$ cat src/rtl/pc_controller.sv
// Fetch/issue sequencer: reads 1-3 instruction bytes through the PC, then holds the bundle until accepted.
// One memory handshake per byte; ISSUE stalls on instr_ready; a branch aborts the fetch/issue and redirects the PC.
module pc_controller #(
    parameter int WIDTH = 8
) (
    input  logic             clk,
    input  logic             reset,
    input  logic             run,
    input  logic [WIDTH-1:0] pc,
    output logic [WIDTH-1:0] next_pc,
    output logic             clk_enable,
    output logic             mode,
    output logic             mem_req,
    output logic [WIDTH-1:0] mem_addr,
    input  logic             mem_ack,
    input  logic [WIDTH-1:0] mem_rdata,
    input  logic             branch_valid,
    input  logic [WIDTH-1:0] branch_target,
    output logic             instr_valid,
    input  logic             instr_ready,
    output logic [WIDTH-1:0] instr_opcode,
    output logic [WIDTH-1:0] instr_op1,
    output logic [WIDTH-1:0] instr_op2,
    output logic [1:0]       instr_len,
    output logic             halted
);
    typedef enum logic [2:0] {IDLE, FETCH_OP, FETCH_B1, FETCH_B2, ISSUE, HALT} state_t;

    state_t     state;
    logic       fetching;
    logic       redirect;
    logic       take_ack;
    logic       is_halt_op;
    logic [1:0] op_len;

    assign fetching   = (state == FETCH_OP) || (state == FETCH_B1) || (state == FETCH_B2);
    assign redirect   = branch_valid && (fetching || state == ISSUE);
    assign take_ack   = fetching && mem_ack && !branch_valid;
    assign mem_req    = fetching;
    assign mem_addr   = pc;
    assign is_halt_op = &mem_rdata;
    assign op_len     = mem_rdata[WIDTH-1] ? 2'd3 : (mem_rdata[WIDTH-2] ? 2'd2 : 2'd1);

    // Redirect wins over an increment, so at most one PC update per cycle.
    always_comb begin
        clk_enable = 1'b0;
        mode       = 1'b0;
        next_pc    = '0;
        if (redirect) begin
            clk_enable = 1'b1;
            mode       = 1'b1;
            next_pc    = branch_target;
        end else if (take_ack) begin
            clk_enable = 1'b1;
        end
    end

    always_ff @(posedge clk or negedge reset) begin
        if (!reset) begin
            state        <= IDLE;
            instr_valid  <= 1'b0;
            halted       <= 1'b0;
            instr_opcode <= '0;
            instr_op1    <= '0;
            instr_op2    <= '0;
            instr_len    <= 2'd0;
        end else if (redirect) begin
            state        <= FETCH_OP;
            instr_valid  <= 1'b0;
            instr_opcode <= '0;
            instr_op1    <= '0;
            instr_op2    <= '0;
            instr_len    <= 2'd0;
        end else begin
            case (state)
                IDLE: begin
                    if (run) state <= FETCH_OP;
                end
                FETCH_OP: begin
                    if (mem_ack) begin
                        instr_opcode <= mem_rdata;
                        instr_op1    <= '0;
                        instr_op2    <= '0;
                        if (is_halt_op) begin
                            instr_len <= 2'd1;
                            halted    <= 1'b1;
                            state     <= HALT;
                        end else begin
                            instr_len <= op_len;
                            if (op_len == 2'd1) begin
                                instr_valid <= 1'b1;
                                state       <= ISSUE;
                            end else begin
                                state <= FETCH_B1;
                            end
                        end
                    end
                end
                FETCH_B1: begin
                    if (mem_ack) begin
                        instr_op1 <= mem_rdata;
                        if (instr_len == 2'd2) begin
                            instr_valid <= 1'b1;
                            state       <= ISSUE;
                        end else begin
                            state <= FETCH_B2;
                        end
                    end
                end
                FETCH_B2: begin
                    if (mem_ack) begin
                        instr_op2   <= mem_rdata;
                        instr_valid <= 1'b1;
                        state       <= ISSUE;
                    end
                end
                ISSUE: begin
                    if (instr_ready) begin
                        instr_valid <= 1'b0;
                        state       <= run ? FETCH_OP : IDLE;
                    end
                end
                HALT: begin
                    halted <= 1'b1;
                end
                default: state <= IDLE;
            endcase
        end
    end
endmodule

$ cat config.mk
export PLATFORM = ihp-sg13g2
export DESIGN_NAME = pc_controller
export DESIGN_NICKNAME = d
export VERILOG_FILES = /design/src/rtl/pc_controller.sv
export SDC_FILE = /design/constraint.sdc
export NUM_CORES = 1
export LEC_CHECK = 0
export BUFFER_PORTS_ARGS = -buffer_cell sg13g2_buf_4
export CAP_MARGIN = 40
export CORE_UTILIZATION = 53
export DETAILED_ROUTE_END_ITERATION = 8
export GPL_TIMING_DRIVEN = 0
export PLACE_DENSITY = 0.86
export SYNTH_ARGS = -nofsm -noshare
export SYNTH_HDL_FRONTEND = slang
export SYNTH_SLANG_ARGS = --single-unit
$ cat constraint.sdc
create_clock -name clk -period 1.75 [get_ports clk]
set_input_delay 0 -clock clk [delete_from_list [all_inputs] [get_ports clk]]
set_output_delay 0 -clock clk [all_outputs]
set_load 0.02 [all_outputs]
==> results of run 1 <==
[stage by stage]
stage	power [uW]	setup slack [ns]
after CTS	2690	0.0461
final	2690	0.161
after floorplan	1850	0.817
after global placement	2260	0.700
after global routing	2820	0.0328
after detailed placement	2320	0.214
[sequential cells by signal (all words and copies together) (netlist names)]
register,count
instr_op2,8
instr_len,2
state,3
instr_opcode,8
instr_op1,8
halted,1
instr_valid,1
[kinds of logic (layout without fill, tap and decap cells)]
kind of cell | count (synthesis) | after routing | share of synthesized area, %
and+or+nand+nor | 97 | 97 | 26.8
buffers and inverters | 26 | 128 | 9.45
AOI/OAI and AO/OA | 45 | 45 | 14.1
DFF | 31 | 31 | 49.1
xor gates and xnor gates | 1 | 1 | 0.469
[final timing paths]
path | from | endpoint | slack, ns | depth (start not counted)
max in group asynchronous | reset | instr_op1[1]$_DFFE_PN0P_ | 1.07 | 4
hold reg to reg | halted$_DFFE_PN0P_ | halted$_DFFE_PN0P_ | 0.28 | 2
setup / recovery | state[0]$_DFFE_PN0P_ | next_pc[5] | 0.16 | 10
min in group asynchronous | reset | state[0]$_DFFE_PN0P_ | 0.14 | 2
hold / removal | branch_valid | state[1]$_DFFE_PN0P_ | 0.02 | 3
setup reg to reg | state[0]$_DFFE_PN0P_ | instr_op1[7]$_DFFE_PN0P_ | 0.26 | 9
[repair_timing]
action                                 in CTS  in global routing
setup endpoints to repair                   3                  3
gates resized for setup                     1                  2
setup buffers                               0                  0
pin swaps                                   0                  0
hold buffers                                8                  0
endpoints found under the hold margin      24                  0
[layer usage]
metal,vias up,wire length (um)
Metal1,905,-
Metal2,826,4070
Metal3,62,3700
Metal4,0,317
Metal5,-,0
[synthesized netlist by cell type (all sizes together)]
library cell,number
nand2,36
dfrbpq,31
a21oi,29
buf,20
nand3,18
nor2,12
and2,11
o21ai,9
inv,6
nor3,6
a21o,5
nor2b,5
nand2b,4
nand4,3
a221oi,2
and3,1
nor4,1
xnor2,1
[final cells by class]
| cell class | count | area [um2] |
|---|---|---|
| Timing Repair Buffer | 92 | 1240 |
| Multi-Input combinational cell | 143 | 1280 |
| Clock inverter | 1 | 5.44 |
| Clock buffer | 9 | 131 |
| Fill cell | 220 | 980 |
| Inverter | 6 | 34.5 |
| Sequential cell | 31 | 1520 |
| Buffer | 20 | 258 |
[power by group]
group / switching [uW] / total [uW] / internal, uW
Clock: 165 / 355 / 189
Combinational: 571 / 1100 / 529
Sequential: 61.5 / 1230 / 1170
Total: 797 / 2690 / 1890
[worst reg2reg max path, stage delays in order, from the launching register on]
cell	delay, ns
sg13g2_dfrbpq_1	0.19
sg13g2_buf_8	0.08
sg13g2_buf_1	0.14
sg13g2_nor2b_2	0.15
sg13g2_nand2_2	0.05
sg13g2_buf_1	0.16
sg13g2_buf_2	0.13
sg13g2_buf_1	0.18
sg13g2_nand3_1	0.15
sg13g2_a21oi_1	0.13
==> run summary, run 1 <==
The tools report the number of maximum-capacitance violations as 0. The fmax is 629 MHz, and the starting density of the core is 56.8%. Walking the worst path, the cells encountered are buf_8 > buf_1 > nor2_2 > xnor2_1 > nor2_2 > buf_2 > buf_8 > buf_2 > and2_1 > buf_4. For the leakage power of the design, the log shows 0.102 uW.

The post-route fraction of the period consumed by the critical path was 90.8%. The post-detailed-placement cell area was 4190 um2. The floorplan has 19 rows.

Data on the critical path is required at its endpoint by 1.75 ns. The congestion estimate from routability-driven global placement came to 0.574. The largest individual stage delay along the critical path comes from the cell sg13g2_dfrbpq_1.

The cell sitting at the root of the clock tree is a sg13g2_buf_4. The logs give 0 for the tapcell count and 1.59 ns for the arrival time at the worst endpoint. The number of antenna violations at the first check in global routing came out at 0.

Number of nets in the layout: 333. By startpoint and endpoint, the worst setup path is classified as register to output port. The average footprint of a synthesized cell came out at 15.5 um2.

Routing layer with the top usage in global route: Metal2. For the depth of the CTS H-tree, the log shows 3. Across the routed clock network, the largest skew measured is 0.00635 ns. The run gives 12400 um2 as the die footprint.

In this run the worst path has a maximum fanout of 8. Setup repair after global routing left no endpoint under its margin. During I/O placement, the number of pins put on the boundary was 77.

The wire length of the first global-routing pass is 12.8 mm, and the post-route worst hold slack is 0.0250 ns. Number of flip-flops and latches in the synthesized netlist: 31. The number of clock buffers inserted by TritonCTS was 9. The worst hold path belongs to the class primary input to register. The count of nets left with antenna violations once routing finished came out at 0. Average via count per standard cell: 5.94. Counting every sink on the clock net gives 31. The worst setup path is captured at an output port. The number of placed instances, taps included, is 284.

The most common cell after layout, fill and taps aside is sg13g2_buf_4. The detailed router placed 1793 vias in this run. The total number of yosys warnings was 1; the HPWL after detailed placement was 6.25 mm. The run gives 0 ns as the sum of negative setup slack. The total overflow left after global routing is 0.

For this run, the total global-route usage over all layers was measured as 9.64%. The logs give 230 for the post-synthesis net count and 90.2% for the relative max-transition margin. The logs give 165 for the initial DRC count and 0.545% for the Metal4 usage. STA classifies the critical path startpoint as a register. The finished cells cover 4470 um2. The logs give 9 for the maximum number of pins on one net before global-route repair and 1846 for the number of global-route vias before repair. In this run the vertical extent of the chip is 111 um. The number of endpoints with negative hold slack in the final report is 0.

Detailed-route DRC error count: 0. Synthesis produced 200 cells. Summed over all instances, the cell type with the most area after synthesis is sg13g2_dfrbpq_1.

The clock slew at the register clock pins of the worst setup and hold paths was 0.04 ns; the clock tree buffer depth was 2. Setup violations remaining at the end of the flow were counted as 0. For the pin with the worst max-slew slack, the measured transition is 0.245 ns.

The number of different library cells used by synthesis comes to 27. Of the synthesized area, sequential elements account for 49.1%. The top cell types in the final layout, fill and taps aside, are sg13g2_buf_4, sg13g2_nand2_1, sg13g2_dfrbpq_1.

The wire length per cell came out at 26.8 um. The largest single stage delay on the critical path is 0.19 ns. The total count of max-transition violations in the final report is 0, and the first-pass iteration count of the detailed router is 4.

The layout overhead on the synthesized area is 44.5%, and the final wirelength is 8.10 mm. The max-fanout violation count is 0, and the die span in x is 111 um. The share of synthesized area in the top cell type comes to 49.1%. The synthesized cell area is 3090 um2.

The family of cells with the greatest summed delay on the critical path is buffers and inverters. The layout cell share with drive strength beyond 1 was 31.1%. After the flow finishes, the layout carries non-filler instances totaling 302. At the later pin of the worst-skew pair, clock insertion delay measures 0.22 ns.

Antenna diode instance count: 0. The run finished with clean final reports. For the maximum VDD drop, the log shows 8.79 mV. For this run, global-route usage on Metal2 was measured as 24.9%. Dividing total power by cell area gives a power density of 601 nW/um2. The Metal3 routing resource usage after global routing is 14.5%, and the critical path buffer and inverter count is 6.

After synthesis, the cell types taking the most area are sg13g2_dfrbpq_1, sg13g2_a21oi_1, sg13g2_nand2_1, sg13g2_nand3_1, sg13g2_and2_1. The quantity of I/O buffers inserted on ports is 68, and the final standard cell utilization of the core is 82.0%. The tools report the placeable core region as 5450 um2.

TritonCTS built the clock tree. The smallest clock period supported by the final layout is computed as 1.59 ns.
Power figures use the tool's default switching activity.
==> run 2: changes to the inputs <==
--- a/config.mk
+++ b/config.mk
@@ -7,6 +7,7 @@
 export LEC_CHECK = 0
 export BUFFER_PORTS_ARGS = -buffer_cell sg13g2_buf_4
 export CAP_MARGIN = 40
+export CORE_MARGIN = 25
 export CORE_UTILIZATION = 53
 export DETAILED_ROUTE_END_ITERATION = 8
 export GPL_TIMING_DRIVEN = 0
==> run 2 against run 1 <==
Count of clock-buffer cells in the layout unchanged. Global-route usage decreased by 1.8 points. Critical endpoint is now next_pc[6]. Core utilization unchanged. Sequential share of layout area unchanged. Largest cell class unchanged. Worst hold slack got worse by 0.018 ns. Die area increased by 29%. Power increased by 1.1%. Cell count unchanged.
==> run summary, run 2 (same netlist as run 1, synthesis figures left out) <==
Static timing analysis puts the maximum clock frequency at 608 MHz. Data on the critical path is required at its endpoint by 1.75 ns. After detailed routing, the total wire length is 9.02 mm. The placeable core region was 5450 um2.

Most common cell after layout, fill and taps aside: sg13g2_buf_4. During I/O placement, the number of pins put on the boundary was 77. Leaving out fill and tap cells, the most frequent cells in the layout are sg13g2_buf_4, sg13g2_nand2_1, sg13g2_dfrbpq_1. Summed over all cells, the static leakage comes to 0.102 uW.

The tools report the type of element capturing the critical path as an output port. Subtracting the final worst setup slack from the clock period gives 1.64 ns. The critical path goes through buf_8 > buf_1 > nor2_2 > xnor2_1 > nor2_2 > buf_2 > buf_8 > buf_2 > and2_1 > buf_4. The clock slew at the register clock pins of the worst setup and hold paths was 0.04 ns.

In the final layout, the registers with the most flip-flops are instr_op1 x8, instr_op2 x8, instr_opcode x8. From left edge to right edge, the die measures 126 um. Clock tree synthesis found a total of 31 sinks. Final hold analysis gives a worst-case slack of 0.00693 ns.

After layout, the worst path uses 93.9% of the clock period. The floorplan has 19 rows. The run gives 0 as the detailed-route DRC error count.

For the pin with the worst max-slew slack, the measured transition is 0.261 ns. The pre-antenna-repair detailed-routing pass consisted of 4 iterations. The post-route netlist has 31.1% of its cells at a drive strength greater than 1. Maximum number of pins on one net before global-route repair: 9. Setup violations remaining at the end of the flow were counted as 0.

The path with the worst hold slack has its endpoint at halted$_DFFE_PN0P_. By startpoint and endpoint, the worst setup path is classified as register to output port. In the routed layout, each cell is associated on average with a via count of 6.12. The tree is rooted in a sg13g2_buf_4. The insertion delay of the later-clocked pin in the worst-skew pair came out at 0.23 ns. After the first detailed-routing iteration, the DRC count stood at 79.

The flow inserted 0 tap cells. The first global-routing pass estimated 13.2 mm of wire. Measured against its own limit, the worst slew margin works out to 89.6%.

The worst register-to-register path has a setup slack of 0.27 ns. HPWL after detailed placement: 6.86 mm. For the worst setup path, the data arrival time is 1.64 ns. The layout overhead on the synthesized area is 44.5%. TritonCTS built the clock tree. The number of maximum-capacitance violations is 0, and the depth of the worst register-to-register path is 9. After the last flow step, the layout net total stands at 333. The congestion estimate from routability-driven global placement came to 0.540. The number of endpoints with negative hold slack in the final report came out at 0.

The starting density of the core was 56.8%; the global routing usage summed across all routing layers was 7.85%. The path class of the tightest hold or removal check is primary input to register. The final route contains 1849 vias. The sum of negative setup slack came out at 0 ns.

The worst hold path passes through 3 cells. The worst-case IR drop observed on VDD is 7.70 mV. The H-tree was split into 3 levels.

In this run the worst path has a maximum fanout of 8. Start of the worst register-to-register path: state[0]$_DFFE_PN0P_. The floorplan die height is 126 um, and the largest stage delay on the critical path is 0.20 ns.

For the leftover overflow at the end of global routing, the log shows 0. The count of buffers added on input and output ports is 68. The endpoint identified for the worst register-to-register timing path is instr_len[0]$_DFFE_PN0P_. Max-fanout violation count: 0. On the critical path, the stage with the largest delay is an instance of sg13g2_dfrbpq_1. Dividing total power by cell area gives a power density of 608 nW/um2.

On the final layout, the worst clock skew is 0.00766 ns. The total count of max-transition violations in the final report is 0, and the wire length per cell is 29.9 um. The detail route stage leaves a number of antenna-violating nets equal to 0. The tools report the die footprint as 16000 um2. The worst setup path is launched from a register. Counting the buffers created by CTS gives 9. 0 antenna diodes ended up in the layout. For the number of global-route vias before repair, the log shows 1827. In this run the deepest clock path goes through 2 buffers.

The number of antenna violations at the first check in global routing came out at 0. Launch point of the worst hold path: mem_ack. The flow ran to the end, and the final reports show no timing, DRC or antenna violations.
-- run 2: cell counts in the layout (fill, tap and decap cells not counted) --
Identical to the previous run, type by type.
-- run 2: cell type report --
class | count | area [um2]
flip-flops and latches | 31 | 1520
multi-input cells | 143 | 1280
repair buffers | 92 | 1240
fillers | 217 | 980
plain buffers | 20 | 258
clock buffers | 9 | 131
inverters | 6 | 34.5
clock inverters | 1 | 5.44
-- run 2: where the power goes --
part / total [uW] / switching, uW / internal (uW)
Sequential: 1230 / 62.4 / 1170
Clock: 357 / 168 / 189
Combinational: 1130 / 597 / 529
Total: 2720 / 827 / 1890
-- run 2: routing by layer --
layer	routed length, um	vias to the layer above	track usage [%]
Metal1	-	899	-
Metal5	2	-	0
Metal2	4610	882	19.6
Metal4	323	2	0
Metal3	4080	66	12.6
-- run 2: worst max path at each step --
stage                         start                           to  slack [ns]  cells past startpoint
3_5_place_dp   state[1]$_DFFE_PN0P_                   next_pc[6]        0.19                     10
4_1_cts        state[1]$_DFFE_PN0P_                   next_pc[6]        0.02                     10
2_1_floorplan  state[1]$_DFFE_PN0P_  instr_opcode[2]$_DFFE_PN0P_        0.82                      6
6_report       state[0]$_DFFE_PN0P_                   next_pc[6]        0.11                     10
5_1_grt        state[0]$_DFFE_PN0P_                   next_pc[6]       -0.02                     10
3_3_place_gp   state[1]$_DFFE_PN0P_                   next_pc[4]        0.70                      7
-- run 2: stage by stage --
stage               util (%)  instances  cell area, um2  setup slack, ns  total power (uW)
floorplan                  -        200            3090            0.817              1850
global placement        74.9        268            4080            0.697              2270
detailed placement      77.0        284            4190            0.188              2330
CTS                     81.9        302            4460           0.0197              2700
global route            82.0        302            4470          -0.0169              2840
finish                  82.0        302            4470            0.106              2720
-- run 2: what timing repair did --
item                                    4_1_cts  5_1_grt
setup buffers                                 0        0
resized for setup                             1        2
hold buffers                                  8        0
endpoints found under the setup margin        3        3
hold endpoints to repair                     24        0
-- run 2: worst max-delay path: cells and delay by family (launching register included) --
kind                   cells  cell delay, ns
buffers and inverters      6            0.73
AND/OR/NAND/NOR            3            0.34
flip-flops                 1            0.20
XOR/XNOR                   1            0.14
